File: config.mk
export PLATFORM = asap7
export DESIGN_NAME = pixel_req_gen
export DESIGN_NICKNAME = d
export VERILOG_FILES = /design/src/rtl/pixel_req_gen.sv
export SDC_FILE = /design/constraint.sdc
export NUM_CORES = 1
export LEC_CHECK = 0
export ABC_AREA = 1
export ABC_CLOCK_PERIOD_IN_PS = 891
export BUFFER_PORTS_ARGS = -buffer_cell BUFx2_ASAP7_75t_R
export CAP_MARGIN = 15
export CORE_MARGIN = 1
export CORE_UTILIZATION = 35
export CORNER = WC
export DETAILED_ROUTE_END_ITERATION = 16
export SLEW_MARGIN = 20
export SYNTH_ARGS = -nofsm -noshare
export SYNTH_HDL_FRONTEND = slang
export SYNTH_SLANG_ARGS = --single-unit
File: constraint.sdc
# times in ps, capacitances in fF
create_clock -name clk_i -period 891 [get_ports clk_i]
set_input_delay 133.65 -clock clk_i [delete_from_list [all_inputs] [get_ports clk_i]]
set_output_delay 133.65 -clock clk_i [all_outputs]
set_load 5 [all_outputs]
File: src/rtl/pixel_req_gen.sv
// Per-pixel event-to-request generator for one level-0 arbiter group.
// Each pixel latches an event polarity, holds it until granted, then sits out a refractory hold.
package lib_arbiter_pkg;
   localparam int POLARITY = 2;
endpackage

module pixel_req_gen
   import lib_arbiter_pkg::*;
#(
   parameter int Lvl0_ROWS     = 2,
   parameter int Lvl0_COLS     = 2,
   parameter int REFRAC_CYCLES = 4
) (
   input  logic                                            clk_i,
   input  logic                                            reset_i,
   input  logic                                            enable_i,
   input  logic [Lvl0_ROWS-1:0][Lvl0_COLS-1:0][POLARITY-1:0] event_i,
   input  logic [Lvl0_ROWS-1:0][Lvl0_COLS-1:0]               gnt_i,
   output logic [Lvl0_ROWS-1:0][Lvl0_COLS-1:0][POLARITY-1:0] req_o,
   output logic                                            busy_o,
   output logic                                            drop_o,
   output logic [15:0]                                     drop_cnt_o
);

   typedef enum logic [1:0] {
      IDLE   = 2'd0,
      PEND   = 2'd1,
      REFRAC = 2'd2
   } pixState_t;

   localparam logic [7:0] REFRAC_LOAD = 8'(REFRAC_CYCLES);

   pixState_t                                        r_state     [Lvl0_ROWS][Lvl0_COLS];
   pixState_t                                        w_nextState [Lvl0_ROWS][Lvl0_COLS];
   logic [7:0]                                       r_cnt       [Lvl0_ROWS][Lvl0_COLS];
   logic [7:0]                                       w_nextCnt   [Lvl0_ROWS][Lvl0_COLS];
   logic [Lvl0_ROWS-1:0][Lvl0_COLS-1:0][POLARITY-1:0] r_req;
   logic [Lvl0_ROWS-1:0][Lvl0_COLS-1:0][POLARITY-1:0] w_nextReq;
   logic                                             w_anyDrop;
   logic                                             w_anyBusy;
   logic                                             r_busy;
   logic                                             r_drop;
   logic [15:0]                                      r_dropCnt;

   // Any event hitting a pixel that is not free to capture is a drop, as is a two-polarity collision.
   always_comb begin
      w_anyDrop = 1'b0;
      w_anyBusy = 1'b0;
      w_nextReq = r_req;
      for (int r = 0; r < Lvl0_ROWS; r++) begin
         for (int c = 0; c < Lvl0_COLS; c++) begin
            w_nextState[r][c] = r_state[r][c];
            w_nextCnt[r][c]   = r_cnt[r][c];
            case (r_state[r][c])
               IDLE: begin
                  if (enable_i && (|event_i[r][c])) begin
                     w_nextState[r][c] = PEND;
                     w_nextReq[r][c]   = event_i[r][c][1] ? 2'b10 : 2'b01;
                     if (&event_i[r][c]) begin
                        w_anyDrop = 1'b1;
                     end
                  end
               end
               PEND: begin
                  if (|event_i[r][c]) begin
                     w_anyDrop = 1'b1;
                  end
                  if (gnt_i[r][c]) begin
                     w_nextReq[r][c] = '0;
                     if (REFRAC_CYCLES > 0) begin
                        w_nextState[r][c] = REFRAC;
                        w_nextCnt[r][c]   = REFRAC_LOAD;
                     end else begin
                        w_nextState[r][c] = IDLE;
                     end
                  end
               end
               REFRAC: begin
                  if (|event_i[r][c]) begin
                     w_anyDrop = 1'b1;
                  end
                  w_nextCnt[r][c] = r_cnt[r][c] - 8'd1;
                  if (r_cnt[r][c] == 8'd1) begin
                     w_nextState[r][c] = IDLE;
                  end
               end
               default: begin
                  w_nextState[r][c] = IDLE;
                  w_nextCnt[r][c]   = '0;
                  w_nextReq[r][c]   = '0;
               end
            endcase
            if (w_nextState[r][c] != IDLE) begin
               w_anyBusy = 1'b1;
            end
         end
      end
   end

   always_ff @(posedge clk_i or posedge reset_i) begin
      if (reset_i) begin
         for (int r = 0; r < Lvl0_ROWS; r++) begin
            for (int c = 0; c < Lvl0_COLS; c++) begin
               r_state[r][c] <= IDLE;
               r_cnt[r][c]   <= '0;
            end
         end
         r_req     <= '0;
         r_busy    <= 1'b0;
         r_drop    <= 1'b0;
         r_dropCnt <= '0;
      end else begin
         for (int r = 0; r < Lvl0_ROWS; r++) begin
            for (int c = 0; c < Lvl0_COLS; c++) begin
               r_state[r][c] <= w_nextState[r][c];
               r_cnt[r][c]   <= w_nextCnt[r][c];
            end
         end
         r_req  <= w_nextReq;
         r_busy <= w_anyBusy;
         r_drop <= w_anyDrop;
         if (w_anyDrop && (r_dropCnt != 16'hFFFF)) begin
            r_dropCnt <= r_dropCnt + 16'd1;
         end
      end
   end

   assign req_o      = r_req;
   assign busy_o     = r_busy;
   assign drop_o     = r_drop;
   assign drop_cnt_o = r_dropCnt;

endmodule

File: asap7_excerpts/config.mk
# Excerpt of asap7/config.mk
# The design's config.mk overrides what is set with ?=.
export DONT_USE_CELLS          = *x1p*_ASAP7* *xp*_ASAP7*
export DONT_USE_CELLS          += SDF* ICG*
export MIN_ROUTING_LAYER       ?= M2
export MIN_CLK_ROUTING_LAYER   ?= M4
export MAX_ROUTING_LAYER       ?= M7
File: asap7_excerpts/tech.lef
# Excerpt of asap7/lef/asap7_tech_1x_201209.lef
LAYER M1
  TYPE ROUTING ;
  DIRECTION VERTICAL ;
  PITCH 0.036 ;
  WIDTH 0.018 ;
END M1
LAYER M2
  TYPE ROUTING ;
  DIRECTION HORIZONTAL ;
  WIDTH 0.018 ;
  PITCH 0.045 0.036 ;
END M2
LAYER M3
  TYPE ROUTING ;
  DIRECTION VERTICAL ;
  PITCH 0.036 ;
  WIDTH 0.018 ;
END M3
LAYER M4
  TYPE ROUTING ;
  DIRECTION HORIZONTAL ;
  PITCH 0.048 ;
  WIDTH 0.024 ;
END M4
LAYER M5
  TYPE ROUTING ;
  DIRECTION VERTICAL ;
  PITCH 0.048 ;
  WIDTH 0.024 ;
END M5
LAYER M6
  TYPE ROUTING ;
  DIRECTION HORIZONTAL ;
  PITCH 0.064 ;
  WIDTH 0.032 ;
END M6
LAYER M7
  TYPE ROUTING ;
  DIRECTION VERTICAL ;
  PITCH 0.064 ;
  WIDTH 0.032 ;
  TYPE ROUTING ;
  DIRECTION VERTICAL ;
END M7
# Excerpt of asap7/lef/asap7sc7p5t_28_R_1x_220121a.lef
SITE asap7sc7p5t
  CLASS CORE ;
  SIZE 0.054 BY 0.270 ;
END asap7sc7p5t
File: asap7_excerpts/setRC.tcl
# Excerpt of asap7/setRC.tcl
# Resistance in kohm and capacitance in fF, per um of wire. Final timing uses extracted values instead.
set_layer_rc -layer M2 -resistance 4.62311E-02 -capacitance 1.84542E-01
set_layer_rc -layer M3 -resistance 3.63251E-02 -capacitance 1.53955E-01
set_layer_rc -layer M4 -resistance 2.03083E-02 -capacitance 1.89434E-01
set_layer_rc -layer M5 -resistance 1.93005E-02 -capacitance 1.71593E-01
set_layer_rc -layer M6 -resistance 1.18619E-02 -capacitance 1.76146E-01
set_layer_rc -layer M7 -resistance 1.25311E-02 -capacitance 1.47030E-01
set_wire_rc -signal -resistance 3.23151E-02 -capacitance 1.73323E-01
set_wire_rc -clock -resistance 5.13971E-02 -capacitance 1.44549E-01
File: asap7_excerpts/cells.lib
/* Parts of the Liberty data used for synthesis and timing (excerpt, values as in the source).
   Cells: for some kinds of gate, the type with the most instances after synthesis of run 1. It also
   covers part of the worst setup path after layout of run 1. Some of that path's arcs have their
   delay table, in full. All files have the units and conditions of the first. Everything else is
   left out. */
/* asap7/lib/NLDM/asap7sc7p5t_INVBUF_RVT_SS_nldm_220122.lib.gz */
library (asap7sc7p5t_INVBUF_RVT_SS_nldm_211120) {
  delay_model : table_lookup;
  capacitive_load_unit (1,ff);
  leakage_power_unit : "1pW";
  time_unit : "1ps";
  voltage_unit : "1V";
  input_threshold_pct_fall : 50;
  input_threshold_pct_rise : 50;
  nom_temperature : 100;
  nom_voltage : 0.63;
  output_threshold_pct_fall : 50;
  output_threshold_pct_rise : 50;
  slew_lower_threshold_pct_fall : 10;
  slew_lower_threshold_pct_rise : 10;
  slew_upper_threshold_pct_fall : 90;
  slew_upper_threshold_pct_rise : 90;
  operating_conditions (PVT_0P63V_100C) {
    process : 1;
    temperature : 100;
    voltage : 0.63;
  }
  lu_table_template (delay_template_7x7_x1) {
    variable_1 : input_net_transition;
    variable_2 : total_output_net_capacitance;
  }
  cell (INVx1_ASAP7_75t_R) {
    area : 0.04374;
    leakage_power () {
      value : 707.158;
    }
    pin (Y) {
      direction : output;
      function : "!A";
      max_capacitance : 46.08;
    }
    pin (A) {
      direction : input;
      capacitance : 0.578766;
      rise_capacitance : 0.578766;
      fall_capacitance : 0.578112;
    }
  }
  cell (INVx3_ASAP7_75t_R) {
    area : 0.0729;
    pin (Y) {
      direction : output;
      function : "!A";
      max_capacitance : 92.16;
      timing () {
        related_pin : "A";
        timing_sense : negative_unate;
        timing_type : combinational;
        cell_rise (delay_template_7x7_x1) {
          index_1 ("5, 10, 20, 40, 80, 160, 320");
          index_2 ("1.44, 2.88, 5.76, 11.52, 23.04, 46.08, 92.16");
          values ( \
            "7.89883, 11.0951, 17.2875, 29.6614, 54.2702, 103.538, 201.881", \
            "9.6285, 12.7958, 19.0848, 31.4124, 56.0521, 105.197, 203.59", \
            "12.6526, 16.4988, 22.6516, 35.0887, 59.7013, 108.839, 207.188", \
            "16.6741, 22.0196, 30.0672, 42.6919, 67.225, 116.441, 214.339", \
            "21.7425, 29.1648, 40.5314, 56.9898, 82.3563, 130.745, 229.26", \
            "28.1855, 38.4913, 54.226, 77.2966, 110.864, 160.448, 259.1", \
            "36.462, 50.1739, 71.7124, 103.946, 150.707, 218.588, 320.473" \
          );
        }
      }
    }
    pin (A) {
      direction : input;
      capacitance : 1.64217;
      rise_capacitance : 1.64217;
      fall_capacitance : 1.6398;
    }
  }
}
/* asap7/lib/NLDM/asap7sc7p5t_OA_RVT_SS_nldm_211120.lib.gz */
library (asap7sc7p5t_OA_RVT_SS_nldm_211120) {
  lu_table_template (delay_template_7x7_x1) {
    variable_1 : input_net_transition;
    variable_2 : total_output_net_capacitance;
  }
  cell (OAI21x1_ASAP7_75t_R) {
    area : 0.11664;
    leakage_power () {
      value : 1909.21;
    }
    pin (Y) {
      direction : output;
      function : "(!A1 * !A2) + (!B)";
      max_capacitance : 46.08;
      timing () {
        related_pin : "A2";
        timing_sense : negative_unate;
        timing_type : combinational;
        cell_fall (delay_template_7x7_x1) {
          index_1 ("5, 10, 20, 40, 80, 160, 320");
          index_2 ("0.72, 1.44, 2.88, 5.76, 11.52, 23.04, 46.08");
          values ( \
            "10.9472, 14.1369, 20.4552, 33.0275, 58.1278, 108.28, 208.552", \
            "12.3579, 15.5577, 21.8697, 34.47, 59.5622, 109.704, 209.95", \
            "14.9205, 18.25, 24.5321, 37.1609, 62.2959, 112.46, 212.663", \
            "18.8855, 22.7291, 29.7873, 42.5537, 67.5374, 117.713, 217.985", \
            "24.6344, 29.6402, 38.1555, 52.697, 78.3975, 128.618, 228.891", \
            "32.2809, 39.1273, 50.472, 68.7485, 98.4103, 150.549, 250.888", \
            "42.4295, 51.7722, 67.3985, 91.4847, 128.525, 189.659, 293.727" \
          );
        }
      }
    }
    pin (A1) {
      direction : input;
      capacitance : 1.02824;
      rise_capacitance : 1.02824;
      fall_capacitance : 1.01848;
    }
    pin (A2) {
      direction : input;
      capacitance : 0.874367;
      rise_capacitance : 0.874367;
      fall_capacitance : 0.872499;
    }
    pin (B) {
      direction : input;
      capacitance : 1.16756;
      rise_capacitance : 1.16664;
      fall_capacitance : 1.16756;
    }
  }
}
/* asap7/lib/NLDM/asap7sc7p5t_SEQ_RVT_SS_nldm_220123.lib */
library (asap7sc7p5t_SEQ_RVT_SS_nldm_220123) {
  cell (DFFASRHQNx1_ASAP7_75t_R) {
    area : 0.37908;
    leakage_power () {
      value : 4004.39;
    }
    pin (QN) {
      direction : output;
      function : "IQN";
      max_capacitance : 46.08;
    }
    pin (CLK) {
      direction : input;
      capacitance : 0.433982;
      rise_capacitance : 0.433982;
      fall_capacitance : 0.433396;
    }
    pin (D) {
      direction : input;
      capacitance : 0.527811;
      rise_capacitance : 0.527811;
      fall_capacitance : 0.521693;
    }
    pin (RESETN) {
      direction : input;
      capacitance : 0.704025;
      rise_capacitance : 0.704025;
      fall_capacitance : 0.701066;
    }
    pin (SETN) {
      direction : input;
      capacitance : 1.02641;
      rise_capacitance : 1.02641;
      fall_capacitance : 1.0259;
    }
    ff (IQN,IQNN) {
      clear : "!SETN";
      clocked_on : "CLK";
      next_state : "!D";
      preset : "!RESETN";
    }
  }
}
/* asap7/lib/NLDM/asap7sc7p5t_SIMPLE_RVT_SS_nldm_211120.lib.gz */
library (asap7sc7p5t_SIMPLE_RVT_SS_nldm_211120) {
  cell (NAND2x1_ASAP7_75t_R) {
    area : 0.08748;
    leakage_power () {
      value : 1019.9;
    }
    pin (Y) {
      direction : output;
      function : "(!A) + (!B)";
      max_capacitance : 46.08;
    }
    pin (A) {
      direction : input;
      capacitance : 0.924899;
      rise_capacitance : 0.924899;
      fall_capacitance : 0.89242;
    }
    pin (B) {
      direction : input;
      capacitance : 0.924444;
      rise_capacitance : 0.924352;
      fall_capacitance : 0.924444;
    }
  }
  cell (NOR2x1_ASAP7_75t_R) {
    area : 0.08748;
    leakage_power () {
      value : 1352.53;
    }
    pin (Y) {
      direction : output;
      function : "(!A * !B)";
      max_capacitance : 46.08;
    }
    pin (A) {
      direction : input;
      capacitance : 0.940205;
      rise_capacitance : 0.913092;
      fall_capacitance : 0.940205;
    }
    pin (B) {
      direction : input;
      capacitance : 0.955654;
      rise_capacitance : 0.955654;
      fall_capacitance : 0.953931;
    }
  }
}
The excerpt's cells in the synthesized netlist of run 1
- cells by type (cell type ; count ; area of all instances (um^2)):
    INVx1 ; 87 ; 3.805
    DFFASRHQNx1 ; 66 ; 25.019
    OAI21x1 ; 47 ; 5.482
    NAND2x1 ; 43 ; 3.762
    NOR2x1 ; 39 ; 3.412
    INVx3 ; 4 ; 0.292
    types not in the excerpt (32) ; 183 ; 20.981
    all cells ; 469 ; 62.752

Cell delays on the worst setup path of the routed design of run 1
With extracted wires. A load is pins plus wire; the timer also models wire resistance, so a delay can differ from the table's value at that load.
- path kind: register -> register
- clock arrival at the launching flip-flop: 92.0 ps
- arc by arc (cell type ; arc ; edges ; input wire delay (ps) ; input slew (ps) ; output load (fF) ; cell delay (ps) ; arrival at the output (ps)):
    DFFASRHQNx1 ; CLK to QN ; rise to fall ; 0.0 ; 31.2 ; 8.35 ; 148.0 ; 240.0
    INVx3 ; A to Y ; fall to rise ; 0.7 ; 116.1 ; 6.51 ; 49.1 ; 289.7
    NOR2x2 ; B to Y ; rise to fall ; 0.5 ; 61.4 ; 3.29 ; 32.3 ; 322.5
    OAI21x1 ; A2 to Y ; fall to rise ; 0.2 ; 43.3 ; 2.82 ; 38.1 ; 360.8
    NAND3x2 ; A to Y ; rise to fall ; 0.4 ; 60.4 ; 3.30 ; 27.4 ; 388.5
    NOR3x1 ; B to Y ; fall to rise ; 0.3 ; 33.5 ; 6.68 ; 61.9 ; 450.7
    BUFx4f ; A to Y ; rise to rise ; 1.2 ; 109.6 ; 6.55 ; 56.5 ; 508.4
    OAI21x1 ; A2 to Y ; rise to fall ; 0.7 ; 32.5 ; 1.55 ; 21.5 ; 530.6
    OAI21x1 ; B to Y ; fall to rise ; 0.2 ; 41.2 ; 0.62 ; 16.9 ; 547.6
- arrival time: 547.7 ps
- required time: 951.2 ps
- slack: 403.5 ps

==> results of run 1 <==
==> stage by stage <==
step	instances	util, %	power, uW	hold WS, ps	setup WS [ps]
after floorplan	534	-	251	79.0	441
after global placement	655	39.5	265	82.8	378
after detailed placement	655	39.5	267	83.5	367
after CTS	671	40.6	320	75.8	364
after global routing	673	40.7	332	71.9	387
final	673	40.7	318	78.1	404
==> metal layers <==
| metal | vias to the layer above | part of all wire [%] | wire [um] | track usage (%) |
|---|---|---|---|---|
| M1 | 1620 | - | - | - |
| M2 | 2281 | 40 | 438 | 12.8 |
| M3 | 164 | 50 | 552 | 12.1 |
| M4 | 34 | 6.8 | 75 | 2.43 |
| M5 | 0 | 3.0 | 33 | 1.83 |
| M6 | 0 | 0 | 0 | 0 |
| M7 | - | 0 | 0 | 0 |
==> placed cells by master, fill, tap and decap left out, types with 8 or more instances in the layout <==
cell type	n
AND2x2	14
AND3x1	14
AO21x1	27
AO32x1	12
AOI21x1	13
BUFx2	41
BUFx4	9
DFFASRHQNx1	66
INVx1	86
NAND2x1	43
NAND3x1	8
NOR2x1	39
NOR2x2	9
OAI21x1	47
OR3x1	8
TIEHIx1	66
XOR2x2	16
==> kinds of logic after synthesis <==
logic type	share of synthesized area (%)
compound gates	19.1
xor+xnor	4.34
buf+inv	10.3
flops	39.9
other cells	0.0697
simple gates	26.2
==> power by group through the flow <==
| stage | logic (uW) | registers, uW | clock network (uW) |
|---|---|---|---|
| floorplan | 147 | 104 | 0 |
| global placement | 158 | 107 | 0 |
| detailed placement | 159 | 107 | 0 |
| CTS | 160 | 106 | 54.1 |
| global route | 168 | 107 | 56.4 |
| finish | 159 | 106 | 52.9 |
==> Yosys cell counts, types with 9 or more instances <==
cell type	instances	area, um2
INVx1	87	3.81
DFFASRHQNx1	66	25.0
OAI21x1	47	5.48
AO21x1	27	2.36
NAND2x1	43	3.76
XOR2x2	16	2.57
AND2x2	14	1.22
NOR2x2	9	1.31
NOR2x1	39	3.41
BUFx2	13	0.948
AOI21x1	13	1.52
AO32x1	12	1.40
AND3x1	14	1.22
==> worst paths after layout <==
path,cells after the start,startpoint,to,slack [ps]
worst max-delay path,8,r_state[1],drop_cnt_o[10],404
worst min-delay path,3,event_i[1],req_o[0],78
worst max register to register,8,r_state[1],drop_cnt_o[10],404
worst min register to register,1,req_o[4],req_o[4],83
max in group asynchronous,3,reset_i,r_state[0],627
min in group asynchronous,2,reset_i,r_cnt[12],90
==> registers in the layout, indices dropped and copies added, names as in the netlist <==
signal,cells
r_cnt,32
r_state,8
drop_o,1
req_o,8
busy_o,1
drop_cnt_o,16
==> critical path, delay by kind of cell, from the launching register on <==
family	cells	cell delay, ps
compound gates	3	76
simple gates	3	122
buf+inv	2	106
flops	1	148
==> layout make-up <==
cell class                 instances  area [um2]  share of cell area (%)
clock buffer                      13        1.65                    2.29
clock inverter                     3       0.233                   0.325
inverter                         100        4.75                    6.62
multi-input combinational        284        31.2                    43.4
sequential                        66        25.0                    34.8
tap                               98        2.86                    3.98
tie                               66        2.89                    4.02
timing repair buffer              43        3.25                    4.53
==> summary.md, run 1 <==
| Metric | Value |
|---|---|
| Nets | 585 |
| Die Span Y | 15.4 um |
| H-tree level count | 3 |
| Number of buffers created by CTS | 9 |
| Num ports | 41 |
| Ys flop type | DFFASRHQNx1 |
| Final setup viols | 0 |
| Clock buffer depth | 2 |
| CP Data Required Time | 951 ps |
| Number of buffers added on ports | 40 |
| CP arrival | 548 ps |
| Slowest Stage Delay on Critical Path | 148 ps |
| Min Tclk post-route | 487 ps |
| Synth async-reset ratio | 100% |
| Hold Path Class | in2reg |
| Internal power | 177 uW |
| Hold buffers post-CTS | 0 |
| CTS Sinks | 66 |
| DRC Markers | 0 |
| Post-CTS Setup Bufs | 0 |
| Final ANT Viol Nets | 0 |
| Post-synthesis sequential area ratio | 39.9% |
| First DRT Iteration DRCs | 78 |
| Avg Vias per Cell | 6.09 |
| Total grt overflow | 0 |
| Clock power share | 16.6% |
| Detailed placer's ending HPWL | 853 um |
| Via count | 4099 |
| Design Area, Final | 71.9 um2 |
| Syn Std Cell Area | 62.8 um2 |
| TritonRoute pass-1 iters | 4 |
| CP Class | reg2reg |
| Cells after Synth | 469 |
| Core ar. | 176 um2 |
| Area growth, synth to finish | 14.5% |
| PostCTS Resize Cnt | 0 |
| Distinct cells, synth | 38 |
| Die Area | 237 um2 |
| Ratio of cells with drive above 1 in the final layout | 22.4% |
| Seq pwr share | 33.2% |
| Number of max-cap violations | 0 |
| Ys Warns | 1 |
| Cell Area, Placed | 69.7 um2 |
| Outcome | complete, no violations |
| WL/cell | 1.63 um |
| Relative slew slack | 32.1% |
| Power Density | 4430 nW/um2 |
| CP Capture Type | flip-flop |
| Die W | 15.4 um |
| Slew of the pin with the lowest slew margin | 217 ps |
| Comb pwr share | 50.2% |
| CP max-delay cell | DFFASRHQNx1 |
| FF+latch count, synth | 66 |
| Avg Inst Size Synth | 0.134 um2 |
| CP Cell Sequence | INVx3, NOR2x2, OAI21x1, NAND3x2, NOR3x1, BUFx4f, OAI21x1, OAI21x1 |
| Startpoint types | flip-flop |
| Filler cells | 903 |
| Clk_skew | 6.42 ps |
| Net Sw Frac | 44.3% |
| # rows | 49 |
| Max VDD drop | 1.17 mV |
| Crit-path max FO | 7 |
| Skew-Pair Late Insertion Delay | 94 ps |
| Largest net degree at the start of global routing | 47 |
| Antenna diodes | 0 |
| Placer Congestion | 0.541 |
| Root Buffer | BUFx4 |
| Final Routed Wirelength | 1.10 mm |
| Starting density of the core | 35.6% |
| Fmax | 2050 MHz |
| Setup TNS | 0 ps |
| Cell mode on critical path | OAI21x1 |
| RSZ-0062 raised after global routing | no |
| Static Leak | 0.705 uW |
| Vias in the first global route | 3962 |
| Final Cycle Share | 54.7% |
| Clock transition at the registers of the reported paths | 34 ps |
| CTS tree | done |
| Fin. max-slew vios | 0 |
| First-pass GRT wire length | 1.85 mm |
| Tot GR Track Use | 5.95% |
| Final hold vios | 0 |
| Net Switching | 141 uW |
No activity file was read; power rests on OpenSTA's default activity.
==> run 2, diff against run 1 <==
--- a/config.mk
+++ b/config.mk
@@ -6,7 +6,7 @@
 export NUM_CORES = 1
 export LEC_CHECK = 0
 export ABC_AREA = 1
-export ABC_CLOCK_PERIOD_IN_PS = 891
+export ABC_CLOCK_PERIOD_IN_PS = 440
 export BUFFER_PORTS_ARGS = -buffer_cell BUFx2_ASAP7_75t_R
 export CAP_MARGIN = 15
 export CORE_MARGIN = 1
==> constraint.sdc (replaced) <==
# times in ps, capacitances in fF
create_clock -name clk_i -period 440 [get_ports clk_i]
set_input_delay 66 -clock clk_i [delete_from_list [all_inputs] [get_ports clk_i]]
set_output_delay 66 -clock clk_i [all_outputs]
set_load 5 [all_outputs]
==> summary.md, run 2 (same netlist as run 1, synthesis figures left out) <==
| Metric | Value |
|---|---|
| H-tree level count | 3 |
| Worst flop-to-flop path startpoint | r_state[4] |
| Max VDD drop | 2.32 mV |
| Tot GR Track Use | 5.85% |
| Setup TNS | 0 ps |
| Filler cells | 904 |
| Final setup viols | 0 |
| M3 WL | 577 um |
| Clk_skew | 6.71 ps |
| DRC Markers | 0 |
| Nets | 612 |
| Placer Congestion | 0.544 |
| Reg2Reg Depth | 7 |
| Worst Setup EP | drop_cnt_o[3] |
| Top reg by flops | r_cnt |
| WL/cell | 1.60 um |
| CP arrival | 476 ps |
| CTS Sinks | 66 |
| Die Span Y | 15.4 um |
| Clock transition at the registers of the reported paths | 32 ps |
| Die Area | 237 um2 |
| Outcome | complete, no violations |
| Hold Path Class | in2async |
| Skew-Pair Late Insertion Delay | 91 ps |
| Die W | 15.4 um |
| CTS tree | done |
| Hold slack | 12.3 ps |
| Final Routed Wirelength | 1.12 mm |
| RSZ-0062 raised after global routing | no |
| Num ports | 41 |
| Number of max-cap violations | 0 |
| Relative slew slack | 47.4% |
| Design Area, Final | 74.2 um2 |
| Avg Vias per Cell | 6.03 |
| Most common cell after layout, fill and taps aside | INVx1 |
| Hold buffers post-CTS | 0 |
| Final hold vios | 0 |
| Crit-path max FO | 15 |
| # rows | 49 |
| Multi-input gate area | 31.5 um2 |
| TritonRoute pass-1 iters | 3 |
| Crit path from | r_state[4] |
| First-pass GRT wire length | 1.83 mm |
| M4 routed WL | 59 um |
| Startpoint types | flip-flop |
| Largest register FFs | 32 |
| Core ar. | 176 um2 |
| Fin. max-slew vios | 0 |
| Largest net degree at the start of global routing | 35 |
| Final ANT Viol Nets | 0 |
| Top layer in use | M5 |
| First DRT Iteration DRCs | 44 |
| Wl on M2 | 445 um |
| Most frequent cells in the layout | INVx1, DFFASRHQNx1, TIEHIx1 |
| Via count | 4218 |
| Seq. cell area | 25.0 um2 |
| Final Cycle Share | 95.2% |
| Area growth, synth to finish | 18.3% |
| Clock buffer depth | 2 |
| Power Density | 8790 nW/um2 |
| Fmax | 2390 MHz |
| CP Capture Type | flip-flop |
| Number of buffers created by CTS | 9 |
| Slew of the pin with the lowest slew margin | 168 ps |
| Min Tclk post-route | 419 ps |
| Crit Reg-Reg Endpoint | drop_cnt_o[3] |
| Cell Area, Placed | 71.7 um2 |
| Detailed placer's ending HPWL | 878 um |
| Vias in the first global route | 3999 |
| Static Leak | 0.762 uW |
| Slack of the worst reg-to-reg path | 21 ps |
| Root Buffer | BUFx4 |
| Starting density of the core | 35.6% |
| CP Class | reg2reg |
| CP Data Required Time | 497 ps |
| Ratio of cells with drive above 1 in the final layout | 26.1% |
| Number of buffers added on ports | 40 |
| Antenna diodes | 0 |
| Total grt overflow | 0 |
run 2: report_power, final:
| part | leakage, uW | switching [uW] | internal (uW) |
|---|---|---|---|
| Clock | 0.0296 | 47.3 | 53.9 |
| Combinational | 0.590 | 204 | 143 |
| Sequential | 0.142 | 35.1 | 170 |
| Total | 0.762 | 286 | 366 |
run 2: timing repair:
item,4_1_cts,5_1_grt
hold endpoints to repair,0,0
gates resized for setup,0,1
endpoints found under the setup margin,0,15
setup buffers,0,6
run 2: final cells by class:
class                      count  share of cell area, %
clock buffer                  15                   2.28
clock inverter                 1                 0.0982
inverter                     100                   6.40
multi-input combinational    285                   42.4
sequential                    66                   33.7
tap                           98                   3.85
tie                           66                   3.89
timing repair buffer          69                   7.38
run 2: how the worst min path moves through the flow:
stage / end
6_report: req_o[6]
2_1_floorplan: r_state[7]
3_5_place_dp: req_o[1]
5_1_grt: req_o[7]
3_3_place_gp: req_o[0]
4_1_cts: req_o[7]
run 2: critical path, cell delays in order (launching register included):
cell	delay [ps]
DFFASRHQNx1	129
NAND3x1	49
NOR2x1	27
NOR2x1	29
NAND2x2	29
NOR3x2	67
OAI21x1	34
OAI21x1	16
run 2: metal layers:
metal	vias to the layer above	GRT usage (%)
M1	1674	-
M2	2369	12.7
M3	143	12.0
M4	32	2.09
M5	0	1.81
M6	0	0
M7	-	0
run 2: through the flow:
step                      util, %  power (uW)  cells  worst slack [ps]
after global routing         42.1         682    700              2.41
final                        42.1         653    700              21.0
after detailed placement     40.6         553    677              10.1
after global placement       40.6         550    677              13.8
after floorplan                 -         509    534             0.998
after CTS                    41.6         655    693              7.67
==> run 3, diff against run 2 <==
--- a/config.mk
+++ b/config.mk
@@ -12,6 +12,7 @@
 export CORE_MARGIN = 1
 export CORE_UTILIZATION = 35
 export CORNER = WC
+export CTS_CLUSTER_DIAMETER = 15
 export DETAILED_ROUTE_END_ITERATION = 16
 export SLEW_MARGIN = 20
 export SYNTH_ARGS = -nofsm -noshare
==> constraint.sdc (replaced) <==
# times in ps, capacitances in fF
create_clock -name clk_i -period 440 [get_ports clk_i]
set_input_delay 22 -clock clk_i [delete_from_list [all_inputs] [get_ports clk_i]]
set_output_delay 22 -clock clk_i [all_outputs]
set_load 5 [all_outputs]
==> summary.md, run 3 (same netlist as run 1, synthesis figures left out) <==
| Metric | Value |
|---|---|
| Worst flop-to-flop path startpoint | r_state[4] |
| Clock transition at the registers of the reported paths | 34 ps |
| Die Area | 237 um2 |
| Relative slew slack | 37.0% |
| Ratio of cells with drive above 1 in the final layout | 28.2% |
| Number of buffers created by CTS | 9 |
| Final hold vios | 0 |
| Outcome | complete, no violations |
| Crit path from | r_state[4] |
| Final Routed Wirelength | 1.16 mm |
| CP Class | reg2reg |
| Final setup viols | 0 |
| Num ports | 41 |
| RSZ-0062 raised after global routing | yes |
| Slew of the pin with the lowest slew margin | 202 ps |
| Hold Path Class | in2reg |
| Largest register FFs | 32 |
| Number of max-cap violations | 0 |
| CP Cell Sequence | NAND3x1, NOR2x1, NOR2x1, NAND2x2, NOR3x1, OAI21x1, OAI21x1 |
| Min Tclk post-route | 430 ps |
| First DRT Iteration DRCs | 57 |
| Max VDD drop | 2.44 mV |
| Fin. max-slew vios | 0 |
| Top reg by flops | r_cnt |
| Antenna diodes | 0 |
| Total grt overflow | 0 |
| Fmax | 2330 MHz |
| Vias in the first global route | 4058 |
| Clk_skew | 6.94 ps |
| Final core occ | 43.1% |
| Core ar. | 176 um2 |
| Total Power | 675 uW |
| Placer Congestion | 0.545 |
| Most common cell after layout, fill and taps aside | INVx1 |
| CP Data Required Time | 499 ps |
| Power Density | 8880 nW/um2 |
| Final ANT Viol Nets | 0 |
| Detailed placer's ending HPWL | 870 um |
| Tot GR Track Use | 6.03% |
| Crit-path max FO | 7 |
| Die Span Y | 15.4 um |
| Via count | 4301 |
| Die W | 15.4 um |
| Seq. cell area | 25.0 um2 |
| Cell family with most CP delay | simple AND/OR/NAND/NOR gates |
| CP max-delay cell | DFFASRHQNx1 |
| Worst Hold Launch | gnt_i[2] |
| Starting density of the core | 35.6% |
| Startpoint types | flip-flop |
| CTS Sinks | 66 |
| CP bufs+invs | 0 |
| WL/cell | 1.61 um |
| Root Buffer | BUFx4 |
| DRC Markers | 0 |
| H-tree level count | 3 |
| Final Cycle Share | 97.6% |
| Number of buffers added on ports | 40 |
| Skew-Pair Late Insertion Delay | 92 ps |
| Most frequent cells in the layout | INVx1, BUFx2, DFFASRHQNx1, TIEHIx1, OAI21x1 |
| CP Capture Type | flip-flop |
| First-pass GRT wire length | 1.88 mm |
| Filler cells | 945 |
| Slack of the worst reg-to-reg path | 10 ps |
| Static Leak | 0.782 uW |
| Clock buffer depth | 2 |
| Avg Vias per Cell | 5.99 |
| # rows | 49 |
| CP arrival | 489 ps |
| Nets | 630 |
| Largest net degree at the start of global routing | 42 |
| Slowest Stage Delay on Critical Path | 130 ps |
| CTS tree | done |
| Multi-input gate area | 31.8 um2 |
| TritonRoute pass-1 iters | 4 |
| Area growth, synth to finish | 21.1% |
==> run 3: final cells by class <==
cell class | count | share of cell area [%]
multi-input combinational | 286 | 41.8
tie | 66 | 3.80
clock buffer | 14 | 2.48
sequential | 66 | 32.9
timing repair buffer | 86 | 8.75
clock inverter | 2 | 0.211
tap | 98 | 3.76
inverter | 100 | 6.26
==> run 3: what timing repair did <==
action	in CTS	in global routing
setup buffers	0	9
setup endpoints to repair	0	15
hold endpoints to repair	59	0
gates resized for setup	0	2
hold buffers	15	0
==> run 3: per-stage QoR <==
stage / std cells / setup slack (ps) / area [um2] / setup TNS (ps) / hold WS [ps]
2_1_floorplan: 534 / 0.998 / 65.7 / 0 / 34.0
3_3_place_gp: 676 / 13.9 / 71.6 / 0 / 71.4
3_5_place_dp: 676 / 9.73 / 71.6 / 0 / 72.6
4_1_cts: 707 / 6.69 / 74.7 / 0 / 1.95
5_1_grt: 718 / -0.307 / 76.0 / -0.307 / 1.77
6_report: 718 / 10.4 / 76.0 / 0 / 4.68
==> run 3: path summary, 6_finish.rpt <==
| path | end | cells past startpoint |
|---|---|---|
| min in group asynchronous | r_cnt[15] | 4 |
| min reg2reg | req_o[0] | 1 |
| max | drop_cnt_o[2] | 7 |
| min | r_state[2] | 5 |
| max in group asynchronous | drop_cnt_o[3] | 5 |
| max reg2reg | drop_cnt_o[2] | 7 |
==> run 3: power breakdown <==
group / switching [uW] / internal, uW / total (uW)
Clock: 50.0 / 64.5 / 115
Sequential: 35.2 / 170 / 205
Combinational: 208 / 146 / 355
==> run 3: tightest hold or removal path: stages <==
cell and delay (ps):
BUFx2 19, BUFx2 25, INVx1 20, AOI21x1 17, INVx1 16
==> run 3: layer usage <==
metal	wire length, um	track usage [%]	share of wire, %
M2	458	13.4	40
M3	597	12.2	52
M4	74	2.14	6.4
M5	28	1.66	2.4
M6	0	0	0
M7	0	0	0
